Note: the PDK is modified. The flow below ran on ASAP7 with modified .lib files, in which the cells' delays, pin capacitances and power were randomly rescaled. The results are therefore not those of the original ASAP7. The other PDK files (.lef, .gds, wire RC) are unchanged.

## src/rtl/mips_defs.sv

```systemverilog
// Shared MIPS definitions: opcodes, ALU operation codes, sequencer state encoding
// and the control-word layout used by ControlUnit and the multicycle sequencer.
package mips_defs;

    localparam int OPC_W = 5;

    localparam logic [OPC_W-1:0] OP_RTYPE = 5'h00;
    localparam logic [OPC_W-1:0] OP_ADDI  = 5'h01;
    localparam logic [OPC_W-1:0] OP_BEQ   = 5'h04;
    localparam logic [OPC_W-1:0] OP_LW    = 5'h05;
    localparam logic [OPC_W-1:0] OP_SW    = 5'h0A;

    localparam logic [2:0] ALUOP_ADD   = 3'b000;
    localparam logic [2:0] ALUOP_SUB   = 3'b001;
    localparam logic [2:0] ALUOP_FUNCT = 3'b010;

    // Last wait-counter value before a memory access is declared dead (16 wait cycles).
    localparam logic [3:0] WAIT_LIMIT = 4'd15;

    typedef enum logic [2:0] {
        ST_IDLE     = 3'd0,
        ST_FETCH    = 3'd1,
        ST_DECODE   = 3'd2,
        ST_EXEC     = 3'd3,
        ST_MEM      = 3'd4,
        ST_WB       = 3'd5,
        ST_HALT_ERR = 3'd6
    } state_e;

    typedef struct packed {
        logic is_rtype;
        logic is_alui;
        logic is_load;
        logic is_store;
        logic is_branch;
        logic legal;
    } op_class_t;

    typedef struct packed {
        logic       pc_write;
        logic       ir_write;
        logic       reg_dst;
        logic       branch;
        logic       mem_read;
        logic       mem_to_reg;
        logic       mem_write;
        logic       alu_src;
        logic       reg_write;
        logic [2:0] alu_op;
    } ctrl_t;

    localparam ctrl_t CTRL_NONE = '0;

endpackage

```

## src/rtl/op_class_decode.sv

```systemverilog
// Combinational opcode classifier; anything outside the supported set reports legal=0.
module op_class_decode
    import mips_defs::*;
(
    input  logic [OPC_W-1:0] opcode_i,
    output op_class_t        class_o
);

    always_comb begin
        class_o = '0;
        case (opcode_i)
            OP_RTYPE: begin class_o.is_rtype  = 1'b1; class_o.legal = 1'b1; end
            OP_ADDI:  begin class_o.is_alui   = 1'b1; class_o.legal = 1'b1; end
            OP_BEQ:   begin class_o.is_branch = 1'b1; class_o.legal = 1'b1; end
            OP_LW:    begin class_o.is_load   = 1'b1; class_o.legal = 1'b1; end
            OP_SW:    begin class_o.is_store  = 1'b1; class_o.legal = 1'b1; end
            default:  class_o = '0;
        endcase
    end

endmodule

```

## src/rtl/mips_sequencer.sv

```systemverilog
// Multicycle MIPS control sequencer: FETCH/DECODE/EXEC/MEM/WB with memory-wait
// timeout into a terminal error state. state_dbg exposes the registered state.
module mips_sequencer
    import mips_defs::*;
(
    input  logic             clk,
    input  logic             rst_n,
    input  logic             run,
    input  logic [OPC_W-1:0] opcode,
    input  logic             mem_ready,
    input  logic             zero,
    output logic             PCWrite,
    output logic             IRWrite,
    output logic             RegDst,
    output logic             Branch,
    output logic             MemRead,
    output logic             MemToReg,
    output logic             MemWrite,
    output logic             ALUsrc,
    output logic             RegWrite,
    output logic [2:0]       ALUop,
    output logic             busy,
    output logic             instr_done,
    output logic             illegal_op,
    output logic             mem_timeout,
    output logic [2:0]       state_dbg
);

    state_e           state_q, state_d;
    logic [3:0]       wait_q, wait_d;
    logic [OPC_W-1:0] opc_q, opc_d;
    logic             timeout_q, timeout_d;

    logic [OPC_W-1:0] op_sel;
    op_class_t        cls;
    ctrl_t            ctrl;
    logic             busy_c, done_c, illegal_c;
    state_e           retire_state;

    // In DECODE the opcode port is live; afterwards only the latched copy is used.
    assign op_sel = (state_q == ST_DECODE) ? opcode : opc_q;
    assign opc_d  = (state_q == ST_DECODE) ? opcode : opc_q;

    op_class_decode u_op_class_decode (
        .opcode_i (op_sel),
        .class_o  (cls)
    );

    always_ff @(posedge clk) begin
        if (!rst_n) begin
            state_q   <= ST_IDLE;
            wait_q    <= '0;
            opc_q     <= '0;
            timeout_q <= 1'b0;
        end else begin
            state_q   <= state_d;
            wait_q    <= wait_d;
            opc_q     <= opc_d;
            timeout_q <= timeout_d;
        end
    end

    always_comb begin
        state_d      = state_q;
        wait_d       = '0;
        timeout_d    = timeout_q;
        ctrl         = CTRL_NONE;
        done_c       = 1'b0;
        illegal_c    = 1'b0;
        busy_c       = (state_q != ST_IDLE);
        retire_state = run ? ST_FETCH : ST_IDLE;

        case (state_q)
            ST_IDLE: begin
                if (run) state_d = ST_FETCH;
            end
            ST_FETCH: begin
                ctrl.mem_read = 1'b1;
                ctrl.alu_src  = 1'b1;
                ctrl.alu_op   = ALUOP_ADD;
                if (mem_ready) begin
                    ctrl.ir_write = 1'b1;
                    ctrl.pc_write = 1'b1;
                    state_d       = ST_DECODE;
                end else if (wait_q == WAIT_LIMIT) begin
                    timeout_d = 1'b1;
                    state_d   = ST_HALT_ERR;
                end else begin
                    wait_d = wait_q + 4'd1;
                end
            end
            ST_DECODE: begin
                if (!cls.legal) begin
                    illegal_c = 1'b1;
                    done_c    = 1'b1;
                    state_d   = retire_state;
                end else begin
                    state_d = ST_EXEC;
                end
            end
            ST_EXEC: begin
                if (cls.is_rtype) begin
                    ctrl.alu_op = ALUOP_FUNCT;
                    state_d     = ST_WB;
                end else if (cls.is_branch) begin
                    ctrl.alu_op   = ALUOP_SUB;
                    ctrl.branch   = 1'b1;
                    ctrl.pc_write = zero;
                    done_c        = 1'b1;
                    state_d       = retire_state;
                end else begin
                    ctrl.alu_src = 1'b1;
                    ctrl.alu_op  = ALUOP_ADD;
                    state_d      = cls.is_alui ? ST_WB : ST_MEM;
                end
            end
            ST_MEM: begin
                ctrl.mem_read  = cls.is_load;
                ctrl.mem_write = cls.is_store;
                if (mem_ready) begin
                    if (cls.is_store) begin
                        done_c  = 1'b1;
                        state_d = retire_state;
                    end else begin
                        state_d = ST_WB;
                    end
                end else if (wait_q == WAIT_LIMIT) begin
                    timeout_d = 1'b1;
                    state_d   = ST_HALT_ERR;
                end else begin
                    wait_d = wait_q + 4'd1;
                end
            end
            ST_WB: begin
                ctrl.reg_write  = 1'b1;
                ctrl.reg_dst    = cls.is_rtype;
                ctrl.mem_to_reg = cls.is_load;
                done_c          = 1'b1;
                state_d         = retire_state;
            end
            ST_HALT_ERR: begin
                state_d = ST_HALT_ERR;
            end
            default: begin
                state_d = ST_IDLE;
            end
        endcase

        // Outputs are forced quiet for as long as reset is held, not just after the edge.
        if (!rst_n) begin
            ctrl      = CTRL_NONE;
            done_c    = 1'b0;
            illegal_c = 1'b0;
            busy_c    = 1'b0;
        end
    end

    assign PCWrite     = ctrl.pc_write;
    assign IRWrite     = ctrl.ir_write;
    assign RegDst      = ctrl.reg_dst;
    assign Branch      = ctrl.branch;
    assign MemRead     = ctrl.mem_read;
    assign MemToReg    = ctrl.mem_to_reg;
    assign MemWrite    = ctrl.mem_write;
    assign ALUsrc      = ctrl.alu_src;
    assign RegWrite    = ctrl.reg_write;
    assign ALUop       = ctrl.alu_op;
    assign busy        = busy_c;
    assign instr_done  = done_c;
    assign illegal_op  = illegal_c;
    assign mem_timeout = timeout_q & rst_n;
    assign state_dbg   = state_q;

endmodule

```

## config.mk

```make
export PLATFORM = asap7
export DESIGN_NAME = mips_sequencer
export DESIGN_NICKNAME = d
export VERILOG_FILES = /design/src/rtl/mips_defs.sv /design/src/rtl/op_class_decode.sv /design/src/rtl/mips_sequencer.sv
export SDC_FILE = /design/constraint.sdc
export NUM_CORES = 1
export LEC_CHECK = 0
export ABC_AREA = 1
export BC_NLDM_LIB_FILES = /design/modified/asap7sc7p5t_AO_RVT_FF_nldm_211120.lib /design/modified/asap7sc7p5t_INVBUF_RVT_FF_nldm_220122.lib /design/modified/asap7sc7p5t_OA_RVT_FF_nldm_211120.lib /design/modified/asap7sc7p5t_SIMPLE_RVT_FF_nldm_211120.lib /design/modified/asap7sc7p5t_SEQ_RVT_FF_nldm_220123.lib
export BUFFER_PORTS_ARGS = -buffer_cell BUFx2_ASAP7_75t_R
export CAP_MARGIN = 15
export CORE_MARGIN = 2
export CORE_UTILIZATION = 30
export CORNER = BC
export DETAILED_ROUTE_END_ITERATION = 10
export PLACE_DENSITY = 0.62
export SYNTH_ARGS = -nofsm -noshare
export SYNTH_HDL_FRONTEND = slang
export SYNTH_SLANG_ARGS = --single-unit
```

## constraint.sdc

```tcl
# times in ps, capacitances in fF
create_clock -name clk -period 890 [get_ports clk]
set_input_delay 133.5 -clock clk [delete_from_list [all_inputs] [get_ports clk]]
set_output_delay 133.5 -clock clk [all_outputs]
set_load 1 [all_outputs]
```

## asap7_excerpts/config.mk

```make
# Some lines of asap7/config.mk
# A value set with ?= is a default, which the design's own settings replace.
export DONT_USE_CELLS          = *x1p*_ASAP7* *xp*_ASAP7*
export DONT_USE_CELLS          += SDF* ICG*
export IO_PLACER_H             ?= M4
export IO_PLACER_V             ?= M5
export PLACE_DENSITY ?= 0.60
export MIN_ROUTING_LAYER       ?= M2
export MIN_CLK_ROUTING_LAYER   ?= M4
export MAX_ROUTING_LAYER       ?= M7
```

## asap7_excerpts/tech.lef

```lef
# Some lines of asap7/lef/asap7_tech_1x_201209.lef
LAYER M2
  TYPE ROUTING ;
  DIRECTION HORIZONTAL ;
  WIDTH 0.018 ;
  PITCH 0.045 0.036 ;
END M2
LAYER M3
  TYPE ROUTING ;
  DIRECTION VERTICAL ;
  PITCH 0.036 ;
  WIDTH 0.018 ;
END M3
LAYER M4
  TYPE ROUTING ;
  DIRECTION HORIZONTAL ;
  PITCH 0.048 ;
  WIDTH 0.024 ;
END M4
LAYER M5
  TYPE ROUTING ;
  DIRECTION VERTICAL ;
  PITCH 0.048 ;
  WIDTH 0.024 ;
END M5
LAYER M6
  TYPE ROUTING ;
  DIRECTION HORIZONTAL ;
  PITCH 0.064 ;
  WIDTH 0.032 ;
END M6
LAYER M7
  TYPE ROUTING ;
  DIRECTION VERTICAL ;
  PITCH 0.064 ;
  WIDTH 0.032 ;
  TYPE ROUTING ;
  DIRECTION VERTICAL ;
END M7
# Some lines of asap7/lef/asap7sc7p5t_28_R_1x_220121a.lef
SITE asap7sc7p5t
  CLASS CORE ;
  SIZE 0.054 BY 0.270 ;
END asap7sc7p5t
```

## asap7_excerpts/setRC.tcl

```tcl
# Some lines of asap7/setRC.tcl
# Resistance in kohm and capacitance in fF, per um of wire. Final timing uses extracted values instead.
set_layer_rc -layer M2 -resistance 4.62311E-02 -capacitance 1.84542E-01
set_layer_rc -layer M3 -resistance 3.63251E-02 -capacitance 1.53955E-01
set_layer_rc -layer M4 -resistance 2.03083E-02 -capacitance 1.89434E-01
set_layer_rc -layer M5 -resistance 1.93005E-02 -capacitance 1.71593E-01
set_layer_rc -layer M6 -resistance 1.18619E-02 -capacitance 1.76146E-01
set_layer_rc -layer M7 -resistance 1.25311E-02 -capacitance 1.47030E-01
set_wire_rc -signal -resistance 3.23151E-02 -capacitance 1.73323E-01
set_wire_rc -clock -resistance 5.13971E-02 -capacitance 1.44549E-01
```

## asap7_excerpts/modified/cells.lib

```liberty
/* Modified .lib (not the original ASAP7 values) */
/* An excerpt, not the whole library; the values are the modified ones that the flow read. Cells:
   for some kinds of gate, the type with the most instances after synthesis of run 1. It also covers
   part of the worst setup path after layout of run 1. Some of that path's arcs have their delay
   table, with only the index points near the path's slews and loads. The other tables are samples,
   cut to their first index points. All files have the units and conditions of the first. Other
   cells, attributes and tables are omitted. */
/* /design/modified/asap7sc7p5t_AO_RVT_FF_nldm_211120.lib (modified) */
library (asap7sc7p5t_AO_RVT_FF_nldm_211120) {
  delay_model : table_lookup;
  capacitive_load_unit (1,ff);
  leakage_power_unit : "1pW";
  time_unit : "1ps";
  voltage_unit : "1V";
  nom_voltage : 0.77;
  lu_table_template (delay_template_7x7_x1) {
    variable_1 : input_net_transition;
    variable_2 : total_output_net_capacitance;
  }
  cell (AO21x1_ASAP7_75t_R) {
    area : 0.08748;
    pin (Y) {
      direction : output;
      function : "(A1 * A2) + (B)";
      timing () {
        related_pin : "A1";
        timing_sense : positive_unate;
        timing_type : combinational;
        cell_fall (delay_template_7x7_x1) {
          index_1 ("10, 20, 40, 80, 160, 320");
          index_2 ("0.72, 1.44, 2.88");
          values ( \
            "23.3094, 26.5398, 32.1459", \
            "27.5663, 30.8232, 36.4398", \
            "33.7948, 37.1249, 42.9027", \
            "42.7205, 46.2663, 51.9524", \
            "55.8565, 59.6529, 65.7394", \
            "76.0245, 80.2116, 86.8094" \
          );
        }
      }
    }
    pin (A1) {
      direction : input;
      capacitance : 0.644808;
      rise_capacitance : 0.644808;
      fall_capacitance : 0.636061;
    }
    pin (A2) {
      direction : input;
      capacitance : 0.65954;
      rise_capacitance : 0.65954;
      fall_capacitance : 0.659361;
    }
    pin (B) {
      direction : input;
      capacitance : 0.659842;
      rise_capacitance : 0.651891;
      fall_capacitance : 0.659842;
    }
  }
  cell (AOI21x1_ASAP7_75t_R) {
    area : 0.11664;
    leakage_power () {
      value : 79.9847;
    }
    pin (Y) {
      direction : output;
      function : "(!A1 * !B) + (!A2 * !B)";
    }
    pin (A1) {
      direction : input;
      capacitance : 1.28938;
      rise_capacitance : 1.27221;
      fall_capacitance : 1.28938;
    }
    pin (A2) {
      direction : input;
      capacitance : 1.13336;
      rise_capacitance : 1.13239;
      fall_capacitance : 1.13336;
    }
    pin (B) {
      direction : input;
      capacitance : 1.29128;
      rise_capacitance : 1.29128;
      fall_capacitance : 1.2887;
    }
  }
}
/* /design/modified/asap7sc7p5t_INVBUF_RVT_FF_nldm_220122.lib (modified) */
library (asap7sc7p5t_INVBUF_RVT_FF_nldm_211120) {
  lu_table_template (delay_template_7x7_x1) {
    variable_1 : input_net_transition;
    variable_2 : total_output_net_capacitance;
  }
  cell (BUFx2_ASAP7_75t_R) {
    area : 0.0729;
    leakage_power () {
      value : 114.812;
    }
    pin (Y) {
      direction : output;
      function : "A";
      timing () {
        related_pin : "A";
        timing_sense : positive_unate;
        timing_type : combinational;
        cell_fall (delay_template_7x7_x1) {
          index_1 ("10, 20, 40");
          index_2 ("1.44, 2.88");
          values ( \
            "21.0462, 24.1431", \
            "25.422, 28.5312", \
            "32.0783, 35.3686" \
          );
        }
      }
    }
    pin (A) {
      direction : input;
      capacitance : 0.490486;
      rise_capacitance : 0.490486;
      fall_capacitance : 0.4902;
    }
  }
  cell (INVx1_ASAP7_75t_R) {
    area : 0.04374;
    leakage_power () {
      value : 35.2255;
    }
    pin (Y) {
      direction : output;
      function : "!A";
      timing () {
        related_pin : "A";
        timing_sense : negative_unate;
        timing_type : combinational;
        cell_fall (delay_template_7x7_x1) {
          index_1 ("10, 20, 40");
          index_2 ("0.72, 1.44, 2.88");
          values ( \
            "9.16117, 12.3019, 17.623", \
            "11.5342, 15.7483, 22.2563", \
            "14.4941, 20.1759, 28.9762" \
          );
        }
      }
    }
    pin (A) {
      direction : input;
      capacitance : 0.45809;
      rise_capacitance : 0.458064;
      fall_capacitance : 0.45809;
    }
  }
}
/* /design/modified/asap7sc7p5t_OA_RVT_FF_nldm_211120.lib (modified) */
library (asap7sc7p5t_OA_RVT_FF_nldm_211120) {
  lu_table_template (delay_template_7x7_x1) {
    variable_1 : input_net_transition;
    variable_2 : total_output_net_capacitance;
  }
  cell (OAI21x1_ASAP7_75t_R) {
    area : 0.11664;
    leakage_power () {
      value : 164.834;
    }
    pin (Y) {
      direction : output;
      function : "(!A1 * !A2) + (!B)";
      timing () {
        related_pin : "A1";
        timing_sense : negative_unate;
        timing_type : combinational;
        cell_rise (delay_template_7x7_x1) {
          index_1 ("10, 20");
          index_2 ("0.72, 1.44, 2.88");
          values ( \
            "15.9767, 19.2769, 25.784", \
            "20.3733, 24.4554, 31.4256" \
          );
        }
      }
    }
    pin (A1) {
      direction : input;
      capacitance : 1.07811;
      rise_capacitance : 1.07811;
      fall_capacitance : 1.06568;
    }
    pin (A2) {
      direction : input;
      capacitance : 0.93866;
      rise_capacitance : 0.937521;
      fall_capacitance : 0.93866;
    }
    pin (B) {
      direction : input;
      capacitance : 1.19963;
      rise_capacitance : 1.19909;
      fall_capacitance : 1.19963;
    }
  }
}
/* /design/modified/asap7sc7p5t_SIMPLE_RVT_FF_nldm_211120.lib (modified) */
library (asap7sc7p5t_SIMPLE_RVT_FF_nldm_250407) {
  lu_table_template (delay_template_7x7) {
    variable_1 : input_net_transition;
    variable_2 : total_output_net_capacitance;
  }
  power_lut_template (power_template_7x7) {
    variable_1 : input_transition_time;
    variable_2 : total_output_net_capacitance;
  }
  cell (AND3x1_ASAP7_75t_R) {
    area : 0.08748;
    cell_leakage_power : 59.9685;
    leakage_power () {
      value : 59.9685;
    }
    pin (Y) {
      direction : output;
      function : "(A * B * C)";
      timing () {
        related_pin : "A";
        timing_sense : positive_unate;
        timing_type : combinational;
        cell_rise (delay_template_7x7) {
          index_1 ("5, 10, 20");
          index_2 ("0.72, 1.44, 2.88");
          values ( \
            "25.655, 29.8246, 36.9445", \
            "27.7003, 31.8467, 38.9555", \
            "31.7546, 35.9227, 43.0539" \
          );
        }
      }
    }
    pin (A) {
      direction : input;
      capacitance : 0.450792;
      rise_capacitance : 0.450171;
      fall_capacitance : 0.450792;
    }
    pin (B) {
      direction : input;
      capacitance : 0.422588;
      rise_capacitance : 0.422588;
      fall_capacitance : 0.41488;
    }
    pin (C) {
      direction : input;
      capacitance : 0.445338;
      rise_capacitance : 0.445338;
      fall_capacitance : 0.4371;
    }
  }
  cell (NAND2x1_ASAP7_75t_R) {
    area : 0.08748;
    cell_leakage_power : 102.962;
    leakage_power () {
      value : 102.962;
    }
    pin (Y) {
      direction : output;
      function : "(!A) + (!B)";
      timing () {
        related_pin : "B";
        timing_sense : negative_unate;
        timing_type : combinational;
        cell_fall (delay_template_7x7) {
          index_1 ("20, 40");
          index_2 ("0.72, 1.44, 2.88");
          values ( \
            "11.666, 15.4359, 21.4269", \
            "13.9715, 19.0307, 26.9553" \
          );
        }
      }
      internal_power () {
        related_pin : "B";
        rise_power (power_template_7x7) {
          index_1 ("5, 10, 20");
          index_2 ("0.72, 1.44, 2.88");
          values ( \
            "0.225323, 0.246351, 0.265591", \
            "0.205508, 0.223752, 0.244972", \
            "0.198503, 0.209417, 0.224059" \
          );
        }
      }
    }
    pin (A) {
      direction : input;
      capacitance : 1.08977;
      rise_capacitance : 1.08977;
      fall_capacitance : 1.05576;
    }
    pin (B) {
      direction : input;
      capacitance : 1.09136;
      rise_capacitance : 1.08973;
      fall_capacitance : 1.09136;
    }
  }
  cell (NOR2x1_ASAP7_75t_R) {
    area : 0.08748;
    cell_leakage_power : 57.3411;
    leakage_power () {
      value : 57.3411;
    }
    pin (Y) {
      direction : output;
      function : "(!A * !B)";
      internal_power () {
        related_pin : "B";
        rise_power (power_template_7x7) {
          index_1 ("5, 10, 20");
          index_2 ("0.72, 1.44, 2.88");
          values ( \
            "0.425427, 0.435259, 0.443166", \
            "0.414496, 0.42265, 0.433394", \
            "0.412565, 0.416702, 0.423554" \
          );
        }
      }
    }
    pin (A) {
      direction : input;
      capacitance : 1.06765;
      rise_capacitance : 1.0317;
      fall_capacitance : 1.06765;
    }
    pin (B) {
      direction : input;
      capacitance : 1.08211;
      rise_capacitance : 1.08211;
      fall_capacitance : 1.08019;
    }
  }
  cell (NOR2x2_ASAP7_75t_R) {
    area : 0.1458;
    pin (Y) {
      direction : output;
      function : "(!A * !B)";
      timing () {
        related_pin : "A";
        timing_sense : negative_unate;
        timing_type : combinational;
        cell_fall (delay_template_7x7) {
          index_1 ("20, 40, 80, 160");
          index_2 ("1.44, 2.88, 5.76");
          values ( \
            "17.5736, 21.3528, 27.6962", \
            "22.5951, 27.5659, 35.7966", \
            "29.416, 35.8368, 46.6673", \
            "38.8175, 47.0537, 61.1546" \
          );
        }
      }
    }
    pin (A) {
      direction : input;
      capacitance : 2.06614;
      rise_capacitance : 1.998;
      fall_capacitance : 2.06614;
    }
    pin (B) {
      direction : input;
      capacitance : 2.18205;
      rise_capacitance : 2.18205;
      fall_capacitance : 2.17791;
    }
  }
  cell (OR4x1_ASAP7_75t_R) {
    area : 0.10206;
    cell_leakage_power : 71.0217;
    leakage_power () {
      value : 71.0217;
    }
    pin (Y) {
      direction : output;
      function : "(A) + (B) + (C) + (D)";
      timing () {
        related_pin : "A";
        timing_sense : positive_unate;
        timing_type : combinational;
        cell_rise (delay_template_7x7) {
          index_1 ("5, 10, 20");
          index_2 ("0.72, 1.44");
          values ( \
            "13.2912, 16.0355", \
            "15.1903, 17.9379", \
            "17.8081, 20.6105" \
          );
        }
      }
    }
    pin (A) {
      direction : input;
      capacitance : 0.46642;
      rise_capacitance : 0.46642;
      fall_capacitance : 0.46532;
    }
    pin (B) {
      direction : input;
      capacitance : 0.435688;
      rise_capacitance : 0.427522;
      fall_capacitance : 0.435688;
    }
    pin (C) {
      direction : input;
      capacitance : 0.434757;
      rise_capacitance : 0.425763;
      fall_capacitance : 0.434757;
    }
    pin (D) {
      direction : input;
      capacitance : 0.447615;
      rise_capacitance : 0.437836;
      fall_capacitance : 0.447615;
    }
  }
  cell (TIELOx1_ASAP7_75t_R) {
    area : 0.04374;
    cell_leakage_power : 2.61614;
    leakage_power () {
      value : 2.61614;
    }
    pin (L) {
      direction : output;
      function : "0";
    }
  }
}
/* /design/modified/asap7sc7p5t_SEQ_RVT_FF_nldm_220123.lib (modified) */
library (asap7sc7p5t_SEQ_RVT_FF_nldm_220123) {
  lu_table_template (delay_template_7x7) {
    variable_1 : input_net_transition;
    variable_2 : total_output_net_capacitance;
  }
  power_lut_template (passive_power_template_7x1) {
    variable_1 : input_transition_time;
  }
  cell (DFFHQNx1_ASAP7_75t_R) {
    area : 0.2916;
    leakage_power () {
      value : 156.726;
    }
    pin (QN) {
      direction : output;
      function : "IQN";
      timing () {
        related_pin : "CLK";
        timing_sense : non_unate;
        timing_type : rising_edge;
        cell_rise (delay_template_7x7) {
          index_1 ("10, 20, 40");
          index_2 ("5.76, 11.52, 23.04");
          values ( \
            "79.814, 103.771, 149.363", \
            "83.6832, 107.619, 153.225", \
            "89.2465, 113.182, 158.794" \
          );
        }
      }
    }
    pin (CLK) {
      direction : input;
      capacitance : 0.386287;
      rise_capacitance : 0.382912;
      fall_capacitance : 0.386287;
      internal_power () {
        when : "(!D * !QN)";
        fall_power (passive_power_template_7x1) {
          index_1 ("5, 10");
          values ( \
            "0.620447, 0.615439" \
          );
        }
      }
    }
    pin (D) {
      direction : input;
      capacitance : 0.459799;
      rise_capacitance : 0.459799;
      fall_capacitance : 0.458249;
    }
    ff (IQN,IQNN) {
      clocked_on : "CLK";
      next_state : "!D";
    }
  }
}
```

(results with the modified .lib)
* Use of the excerpt's cells after synthesis of run 1
** Cells by type
- NOR2x1 :: count 17, total area 1.487 um2
- NAND2x1 :: count 16, total area 1.400 um2
- DFFHQNx1 :: count 13, total area 3.791 um2
- AND3x1 :: count 12, total area 1.050 um2
- AOI21x1 :: count 10, total area 1.166 um2
- INVx1 :: count 10, total area 0.437 um2
- OAI21x1 :: count 9, total area 1.050 um2
- AO21x1 :: count 8, total area 0.700 um2
- BUFx2 :: count 6, total area 0.437 um2
- OR4x1 :: count 4, total area 0.408 um2
- NOR2x2 :: count 2, total area 0.292 um2
- TIELOx1 :: count 1, total area 0.044 um2
- other types (13) :: count 27, total area 3.018 um2
- all cells :: count 135, total area 15.280 um2

* Cell delays on the worst setup path of the routed design of run 1
Extracted parasitics: loads include the wires, and delays are computed at the effective capacitance, not at the whole load.
** Start of the path
- Path type :: register to output
- Launch clock arrival :: 41.1 ps
** Arc by arc
- DFFHQNx1 :: timing arc CLK -> QN, transitions rise -> rise, input wire delay 0.0 ps, input transition 20.0 ps, load 14.56 fF, arc delay 118.6 ps, arrival at the output 159.7 ps
- NOR2x1 :: timing arc A -> Y, transitions rise -> fall, input wire delay 1.3 ps, input transition 143.9 ps, load 4.23 fF, arc delay 68.5 ps, arrival at the output 229.5 ps
- AO21x1 :: timing arc A1 -> Y, transitions fall -> fall, input wire delay 0.1 ps, input transition 85.2 ps, load 1.82 fF, arc delay 48.6 ps, arrival at the output 278.2 ps
- NAND2x1 :: timing arc B -> Y, transitions fall -> rise, input wire delay 0.1 ps, input transition 20.9 ps, load 2.64 fF, arc delay 25.9 ps, arrival at the output 304.2 ps
- INVx1 :: timing arc A -> Y, transitions rise -> fall, input wire delay 0.2 ps, input transition 39.1 ps, load 1.15 fF, arc delay 17.7 ps, arrival at the output 322.1 ps
- NAND2x1 :: timing arc B -> Y, transitions fall -> rise, input wire delay 0.1 ps, input transition 22.1 ps, load 6.35 fF, arc delay 41.8 ps, arrival at the output 363.9 ps
- NOR2x2 :: timing arc A -> Y, transitions rise -> fall, input wire delay 1.2 ps, input transition 73.8 ps, load 1.94 fF, arc delay 30.5 ps, arrival at the output 395.6 ps
- AO21x1 :: timing arc A1 -> Y, transitions fall -> fall, input wire delay 0.1 ps, input transition 33.9 ps, load 1.18 fF, arc delay 34.0 ps, arrival at the output 429.7 ps
- OAI21x1 :: timing arc A1 -> Y, transitions fall -> rise, input wire delay 0.1 ps, input transition 14.8 ps, load 1.12 fF, arc delay 20.1 ps, arrival at the output 449.9 ps
- NAND2x1 :: timing arc B -> Y, transitions rise -> fall, input wire delay 0.0 ps, input transition 25.6 ps, load 0.54 fF, arc delay 11.3 ps, arrival at the output 461.2 ps
- BUFx2 :: timing arc A -> Y, transitions fall -> fall, input wire delay 0.0 ps, input transition 14.3 ps, load 1.20 fF, arc delay 22.4 ps, arrival at the output 483.6 ps
** At the end point
- Arrival time :: 483.7 ps
- Data required time :: 756.5 ps
- Slack :: 272.8 ps

(results with the modified .lib)
==> flow_metrics.tcl, run 1 <==
set metrics [dict create \
    cpPeakStageDelay_ps 119 \
    power_w 0.0001255 \
    wl_per_cell_um 1.667 \
    drv_cap 0 \
    critPathMaxFanout 15 \
    clock_sinks 13 \
    grt_pass1_vias 1146 \
    reg2reg_to "state_dbg[1]" \
    fp.dieH_um 11.14 \
    grt_max_degree 16 \
    portBuffers 27 \
    grt_remaining_overflow 0 \
    setup_violations 0 \
    final_nets 168 \
    worst_pin_slew_ps 143.9 \
    holdPathStages 1 \
    drt-initial-drc-count 11 \
    fmax_mhz 1620 \
    path_cells "NOR2x1 > AO21x1 > NAND2x1 > INVx1 > NAND2x1 > NOR2x2 > AO21x1 > OAI21x1 > NAND2x1 > BUFx2" \
    dp_hpwl_um 290.4 \
    ctsResizeCount 0 \
    worst-setup-path-type "flop to primary output" \
    dp.cells 203 \
    ioPinCount 29 \
    hold_viol_final 0 \
    synth_seq_area_share_pct 24.81 \
    grt_usage_pct 3.459 \
    die_w_um 11.14 \
    worst_ir_drop_vdd_mv 1.204 \
    routed-via-count 1200 \
    synth_cells 135 \
    viasPerCell 5.797 \
    m2_length_um 129 \
    setup.worst_path.start "state_dbg[1]" \
    ys_seq_elements 13 \
    critPathArrivalTime_ps 484 \
    finalClockSkew_ps 1.913 \
    clock_path_buffers 2 \
    rsz0062_at_grt "false" \
    antenna_cells 0 \
    drc 0 \
    regToRegSetupSlack_ps 454 \
    synth.distinct_cells 25 \
    syn_area_per_cell_um2 0.1132 \
    endpoint "instr_done" \
    layout-drive-gt1-share_pct 31.21 \
    p_per_area_nw_per_um2 6912 \
    netlist_area_um2 15.28 \
    ant_nets 0 \
    worst_path_most_repeated_cell "NAND2x1" \
    numCtsBuffers 3 \
    core_area_um2 47.75 \
    r2r_start "state_dbg[1]" \
    tns_ps 0 \
    dr.pass1.iters 2 \
    area_growth_syn_to_layout_pct 18.80 \
    rows 25 \
    finalCriticalPeriod_ps 617.2 \
    syn_nets 145 \
    startpoint_type "flop" \
    cts_hold_buffers 0 \
    reg2regPathDepth 9 \
    p_leak_nw 13.29 \
    clkLatencyLatePin_ps 41 \
    wirelength_um 345 \
    routed-wl-m3_um 164 \
    routabilityCongestion 0.5710 \
    fin_crit_sh_pct 69.35 \
    cpMaxStageDelayCell "DFFHQNx1" \
    outcome "finished, final reports clean" \
    clk_pin_slew_ps 20 \
    slew_viol_final 0 \
    root_buffer "BUFx2" \
    wl_m4_um 26 \
    grt_pass1_wl_um 543 \
    die_area_um2 124.0 \
    worstPathRequired_ps 757 \
    stdcell_count 207 \
    cts_setup_buffers 0 \
    min_path_type "flop to flop" \
    slew-limit-headroom_pct 55.02 \
    cts_htree_levels 1 \
    initial_utilization_pct 32.00 \
    yosys_warnings 1 \
    cp-end-kind "primary output" \
    cts_tree "done" \
]
==> registers in the layout (all words and copies together), names as in the netlist <==
register   flops
opc_q          5
state_dbg      3
wait_q         4
timeout_q      1
==> area by class of cell <==
cell class	count	area, µm²
multi-input cells	99	9.900
fillers	245	29.60
repair buffers	27	1.968
clock buffers	3	0.2187
clock inverters	1	0.04374
inverters	13	0.7290
well taps	50	1.458
flip-flops and latches	13	3.791
tie cells	1	0.04374
==> power breakdown <==
group / internal [W] / switching (W) / leakage [nW]
logic: 0.0000300 / 0.0000529 / 10.9
registers: 0.0000251 / 0.00000669 / 2.22
clock network: 0.00000505 / 0.00000574 / 0.190
==> worst min-delay path by stage <==
stage | from | endpoint | slack (ps)
2_1_floorplan | wait_q[3] | wait_q[3] | 56
3_3_place_gp | wait_q[3] | wait_q[3] | 58
3_5_place_dp | wait_q[3] | wait_q[3] | 58
4_1_cts | wait_q[3] | wait_q[3] | 59
5_1_grt | wait_q[3] | wait_q[3] | 61
6_report | wait_q[3] | wait_q[3] | 58
==> worst max-delay path, delay by kind of cell, from the launching register on <==
family          cells  cell delay, ps
flops               1             119
simple gates        5             178
buf+inv             2              40
compound gates      3             103
==> cell usage after synthesis, drive strengths merged <==
library cell | number | area [µm²]
TIELO | 1 | 0.04374
OR2 | 1 | 0.08748
AND2 | 5 | 0.4374
NAND2 | 18 | 1.691
AND4 | 1 | 0.1021
BUF | 9 | 0.8165
OA21 | 5 | 0.5103
OR4 | 4 | 0.4082
NAND3 | 2 | 0.3208
AO21 | 9 | 0.8019
NOR2 | 19 | 1.779
OAI21 | 9 | 1.050
AND3 | 12 | 1.050
AOI21 | 10 | 1.166
NOR3 | 2 | 0.3208
OR3 | 2 | 0.1750
DFFHQN | 13 | 3.791
INV | 13 | 0.7290
==> through the flow <==
stage	hold slack, ps	area, µm²	utilization (%)	setup WS (ps)
6_report	57.98	18.15	38.02	272.8
5_1_grt	61.27	18.15	38.02	254.1
4_1_cts	58.63	18.15	38.02	273.6
3_5_place_dp	58.00	17.89	37.47	326.7
3_3_place_gp	57.59	17.89	37.47	327.7
2_1_floorplan	56.28	15.28	-	396.9
==> cell families (layout without fill, tap and decap cells) <==
group                  Yosys count  after routing  share of synthesized area (%)
and+or+nand+nor                 66             66                          41.70
DFF                             13             13                          24.81
buffers and inverters           22             44                          10.11
AOI/OAI and AO/OA               33             33                          23.09
other                            1              1                         0.2863
==> metal layers <==
layer | up-vias | track usage (%) | share of wire, %
M7 | - | 0 | 0
M6 | 0 | 0 | 0
M5 | 0 | 2.199 | 7.2
M4 | 23 | 1.038 | 7.5
M3 | 75 | 6.625 | 48
M2 | 617 | 7.009 | 37
M1 | 485 | - | -
==> cells in the final DEF (no fill, tap or decap) <==
cell type   n
NOR3x1      2
BUFx2      30
AOI21x1    10
OR3x1       2
TIELOx1     1
INVx1      11
OA21x2      5
OR4x1       4
AO21x1      8
NOR2x1     17
NAND2x1    16
AO21x2      1
AND2x2      5
OAI21x1     9
NOR2x2      2
OR2x2       1
AND3x1     12
NAND2x2     2
AND4x1      1
DFFHQNx1   13
INVx4       2
NAND3x1     2
INVx6       1
Power figures use the tool's default switching activity.
==> inputs of run 2 (changes only) <==
==> constraint.sdc (replaced) <==
# times in ps, capacitances in fF
create_clock -name clk -period 610 [get_ports clk]
set_input_delay 91.5 -clock clk [delete_from_list [all_inputs] [get_ports clk]]
set_output_delay 91.5 -clock clk [all_outputs]
set_load 1 [all_outputs]
(results with the modified .lib)
==> run 2 against run 1 <==
  * Register-to-register slack worse by 260 ps
  * Non-clock buffer count up 1
  * Clock-buffer cell count unchanged
  * Critical path depth down 1
  * First-iteration DRC count up 27%
  * Via count down 1.4%
  * Final cell count up 0.48%
  * Global-route usage down 0.057 points
  * Combinational power up 51%
  * Clock skew up 0.62 ps
  * Sequential share of layout area down 0.10 points
  * Routed wire length down 2.9%
  * Critical path type unchanged
  * Largest cell class unchanged
==> flow_metrics.tcl, run 2 (synthesis results as in run 1) <==
set metrics [dict create \
    worstHoldStart "wait_q[3]" \
    rows 25 \
    grt_util_m4_pct 0.8106 \
    finalClockSkew_ps 2.534 \
    cts_hold_buffers 0 \
    clk_pin_slew_ps 22 \
    critPathMaxFanout 7 \
    max_flop_register "opc_q" \
    pre_cts_ws_ps 107.3 \
    p_per_area_nw_per_um2 10030 \
    numCtsBuffers 3 \
    largest_register_ffs 5 \
    setup.worst_path.start "state_dbg[2]" \
    ioPinCount 29 \
    pwr-share-seq_pct 23.1 \
    use_m3_pct 6.502 \
    p_leak_nw 13.45 \
    portBuffers 27 \
    root_buffer "BUFx2" \
    die_area_um2 124.0 \
    fin_crit_sh_pct 90.98 \
    setup_violations 0 \
    grt_max_degree 15 \
    power.net_switching_w 0.00009518 \
    fmax_mhz 1802 \
    multiInputGateArea_um2 9.900 \
    outcome "finished, final reports clean" \
    hold_viol_final 0 \
    fill_cells 257 \
    wirelength_um 335 \
    drt-initial-drc-count 14 \
    worst_pin_slew_ps 91.80 \
    clock_path_buffers 2 \
    wl_per_cell_um 1.611 \
    fp.dieH_um 11.14 \
    finalCriticalPeriod_ps 555.0 \
    sw_frac_of_total_pct 52.01 \
    cts_setup_buffers 0 \
    ctsResizeCount 0 \
    fin_ws_ps 55.02 \
    startpoint_type "flop" \
    ant_nets 0 \
    routed-via-count 1183 \
    final_nets 169 \
    cts_htree_levels 1 \
    area.sequential_um2 3.791 \
    grt_pass1_vias 1169 \
    grt_usage_pct 3.402 \
    clockPowerShare_pct 8.9 \
    cp-end-kind "primary output" \
    die_w_um 11.14 \
    critPathArrivalTime_ps 463 \
    layout_commonest_cell "BUFx2" \
    dr.pass1.iters 2 \
    power_w 0.0001830 \
    slew-limit-headroom_pct 71.31 \
    tns_ps 0 \
    use_m2_pct 7.317 \
    layout-drive-gt1-share_pct 31.65 \
    area_growth_syn_to_layout_pct 19.37 \
    cts_tree "done" \
    grt_remaining_overflow 0 \
    combinationalPowerShare_pct 68.0 \
    routabilityCongestion 0.5701 \
    worst_ir_drop_vdd_mv 1.639 \
    min_path_type "flop to flop" \
    top_usage_layer "M2" \
    initial_utilization_pct 32.00 \
    layout_common_cells "30 x BUFx2, 17 x NOR2x1, 16 x NAND2x1" \
    drc 0 \
    rsz0062_at_grt "false" \
    final_util_pct 38.20 \
    dp_hpwl_um 280.7 \
    core_area_um2 47.75 \
    r2r_start "state_dbg[2]" \
    drv_cap 0 \
    internal_power_w 0.00008783 \
    regToRegSetupSlack_ps 192 \
    antenna_cells 0 \
    worstPathRequired_ps 519 \
    worst-setup-path-type "flop to primary output" \
    grt_pass1_wl_um 547 \
    slew_viol_final 0 \
    viasPerCell 5.688 \
    clkLatencyLatePin_ps 42 \
    clock_sinks 13 \
]
## run 2: cell count changes in the layout (fill, tap and decap cells not counted), sizes merged
cell / before / now
BUF: 30 / 31
## run 2: worst max-delay path, cell delays in order (launching register included)
cell	delay (ps)
DFFHQNx1	94
NAND2x2	56
NOR2x2	40
INVx4	17
OAI21x1	32
NAND3x1	65
AOI21x1	27
OR4x1	45
NAND2x1	19
BUFx2	23
## run 2: through the flow
step / instances / instance area (µm²) / hold slack (ps)
6_report: 208 / 18.24 / 58.19
5_1_grt: 208 / 18.24 / 61.97
4_1_cts: 208 / 18.24 / 58.68
3_5_place_dp: 204 / 17.98 / 58.05
3_3_place_gp: 204 / 17.98 / 57.59
2_1_floorplan: 135 / 15.28 / 56.28
## run 2: metal layers
metal | wire (µm) | vias to the layer above | part of all wire [%]
M6 | 0 | 0 | 0
M7 | 0 | - | 0
M1 | - | 487 | -
M2 | 134 | 619 | 40
M4 | 20 | 21 | 6.0
M3 | 158 | 56 | 47
M5 | 21 | 0 | 6.3
## run 2: layout make-up
class                      count  area share (%)
tie                            1          0.2398
timing repair buffer          28           11.27
clock buffer                   3           1.199
inverter                      13           3.997
tap                           50           7.994
multi-input combinational     99           54.28
sequential                    13           20.78
clock inverter                 1          0.2398
## run 2: final timing paths
path | endpoint | cells after the start
min reg2reg | wait_q[3] | 1
max reg2reg | state_dbg[1] | 9
min | wait_q[3] | 1
max | instr_done | 9
## run 2: power by group through the flow
| stage | combinational (W) | sequential (W) | clock, W |
|---|---|---|---|
| 2_1_floorplan | 0.000110 | 0.0000420 | 0 |
| 3_5_place_dp | 0.000125 | 0.0000434 | 0 |
| 3_3_place_gp | 0.000125 | 0.0000434 | 0 |
| 6_report | 0.000125 | 0.0000423 | 0.0000163 |
| 4_1_cts | 0.000125 | 0.0000422 | 0.0000165 |
| 5_1_grt | 0.000132 | 0.0000426 | 0.0000172 |
==> inputs of run 3 (changes only) <==
--- a/config.mk
+++ b/config.mk
@@ -10,10 +10,10 @@
 export BUFFER_PORTS_ARGS = -buffer_cell BUFx2_ASAP7_75t_R
 export CAP_MARGIN = 15
 export CORE_MARGIN = 2
-export CORE_UTILIZATION = 30
+export CORE_UTILIZATION = 54
 export CORNER = BC
 export DETAILED_ROUTE_END_ITERATION = 10
-export PLACE_DENSITY = 0.62
+export PLACE_DENSITY = 0.92
 export SYNTH_ARGS = -nofsm -noshare
 export SYNTH_HDL_FRONTEND = slang
 export SYNTH_SLANG_ARGS = --single-unit
(results with the modified .lib)
==> run 3 against run 2 <==
  * Clock skew down 0.25 ps
  * Combinational power about the same
  * Maximum frequency fell by 3.5%
  * Worst setup slack got worse by 20 ps
  * Global-route usage increased by 1.4 points
  * Critical path type unchanged
  * Cell area down 1.4%
  * Clock-buffer cell count is 1 higher
  * Core utilization grew 29 points
  * Via count is 0.68% higher
  * Sequential share of layout area up 0.29 points
==> flow_metrics.tcl, run 3 (synthesis results as in run 1) <==
set metrics [dict create \
    outcome "finished, final reports clean" \
    final_nets 168 \
    routed-via-count 1191 \
    fmax_mhz 1738 \
    rows 19 \
    grt_pass1_wl_um 553 \
    drt-initial-drc-count 33 \
    hold_viol_final 0 \
    layout-drive-gt1-share_pct 31.85 \
    largest_register_ffs 5 \
    die_w_um 9.319 \
    ant_nets 0 \
    finalClockSkew_ps 2.288 \
    root_buffer "BUFx2" \
    wirelength_um 335 \
    worst_pin_slew_ps 140.2 \
    dpl_cell_area_um2 17.54 \
    worstHoldStart "wait_q[3]" \
    antenna_cells 0 \
    area_growth_syn_to_layout_pct 17.75 \
    setup.worst_path.start "state_dbg[1]" \
    drv_cap 0 \
    grt_max_degree 16 \
    fp.dieH_um 9.319 \
    post-route-cell-area_um2 17.99 \
    clock_sinks 13 \
    numCtsBuffers 3 \
    viasPerCell 6.108 \
    p_per_area_nw_per_um2 10880 \
    grt_usage_pct 4.827 \
    fin_ws_ps 34.61 \
    critPathArrivalTime_ps 484 \
    ioPinCount 29 \
    cts_htree_levels 1 \
    cts_tree "done" \
    layout_commonest_cell "BUFx2" \
    fin_crit_sh_pct 94.33 \
    startpoint_type "flop" \
    clkLatencyLatePin_ps 42 \
    tns_ps 0 \
    worst_ir_drop_vdd_mv 4.750 \
    pre_cts_ws_ps 89.79 \
    dp_hpwl_um 281.4 \
    worstPathRequired_ps 519 \
    clock_path_buffers 2 \
    max_flop_register "opc_q" \
    finalCriticalPeriod_ps 575.4 \
    portBuffers 27 \
    grt_remaining_overflow 0 \
    cts_hold_buffers 0 \
    final_util_pct 66.96 \
    setup_violations 0 \
    worst-setup-path-type "flop to primary output" \
    fill_cells 146 \
    ctsResizeCount 0 \
    slew_viol_final 0 \
    r2r_start "state_dbg[1]" \
    drc 0 \
    core_area_um2 26.87 \
    clk_pin_slew_ps 22 \
    layout_common_cells "30 x BUFx2, 17 x NOR2x1, 16 x NAND2x1" \
    critPathMaxFanout 15 \
    holdWs_ps 60.22 \
    slew-limit-headroom_pct 56.19 \
    die_area_um2 86.84 \
    cp-end-kind "primary output" \
    grt_pass1_vias 1153 \
    initial_utilization_pct 56.86 \
    dr.pass1.iters 2 \
    min_path_type "flop to flop" \
    routabilityCongestion 0.5050 \
    p_leak_nw 13.57 \
    rsz0062_at_grt "false" \
    wl_per_cell_um 1.718 \
    cts_setup_buffers 0 \
]
## run 3: cell types whose count changed in the layout (fill, tap and decap cells not counted), sizes merged
cell,previous run,this run
INV,14,13
## run 3: metrics by stage
step / total power (W) / instances
final: 0.0001958 / 195
after global routing: 0.0002033 / 195
after CTS: 0.0001954 / 195
after detailed placement: 0.0001679 / 191
after global placement: 0.0001654 / 191
after floorplan: 0.0001517 / 135
## run 3: final timing paths
path / slack [ps] / cells after the start / to
setup / recovery: 35 / 9 / instr_done
hold / removal: 60 / 1 / wait_q[3]
setup reg to reg: 174 / 9 / state_dbg[0]
hold reg to reg: 60 / 1 / wait_q[3]
## run 3: per-layer routing
| layer | vias up | share of wire (%) | wire length (µm) | GRT usage [%] |
|---|---|---|---|---|
| M7 | - | 0 | 0 | 0 |
| M1 | 485 | - | - | - |
| M4 | 17 | 12 | 39 | 2.497 |
| M2 | 611 | 37 | 124 | 10.39 |
| M6 | 0 | 0 | 0 | 0 |
| M5 | 0 | 2.7 | 9 | 1.217 |
| M3 | 78 | 48 | 161 | 9.380 |
## run 3: cell type report
cell class                      instances  area [µm²]  share of cell area [%]
Tie cell                                1     0.04374                  0.2431
Timing Repair Buffer                   27       1.968                   10.94
Multi-Input combinational cell         99       9.900                   55.02
Clock buffer                            4      0.4520                   2.512
Tap cell                               38       1.108                   6.159
Inverter                               13      0.7290                   4.052
Sequential cell                        13       3.791                   21.07
## run 3: report_power, final
part | switching, W | total, W | internal [W]
clock network | 0.00000911 | 0.0000277 | 0.0000186
registers | 0.00000973 | 0.0000463 | 0.0000366
logic | 0.0000780 | 0.000122 | 0.0000438
## run 3: critical path, stage by stage, from the launching register on
cell	delay, ps
DFFHQNx1	118
NOR2x1	68
AO21x1	50
NAND2x1	28
INVx1	18
NAND2x1	40
AOI21x1	29
OR4x1	46
NAND2x1	19
BUFx2	23
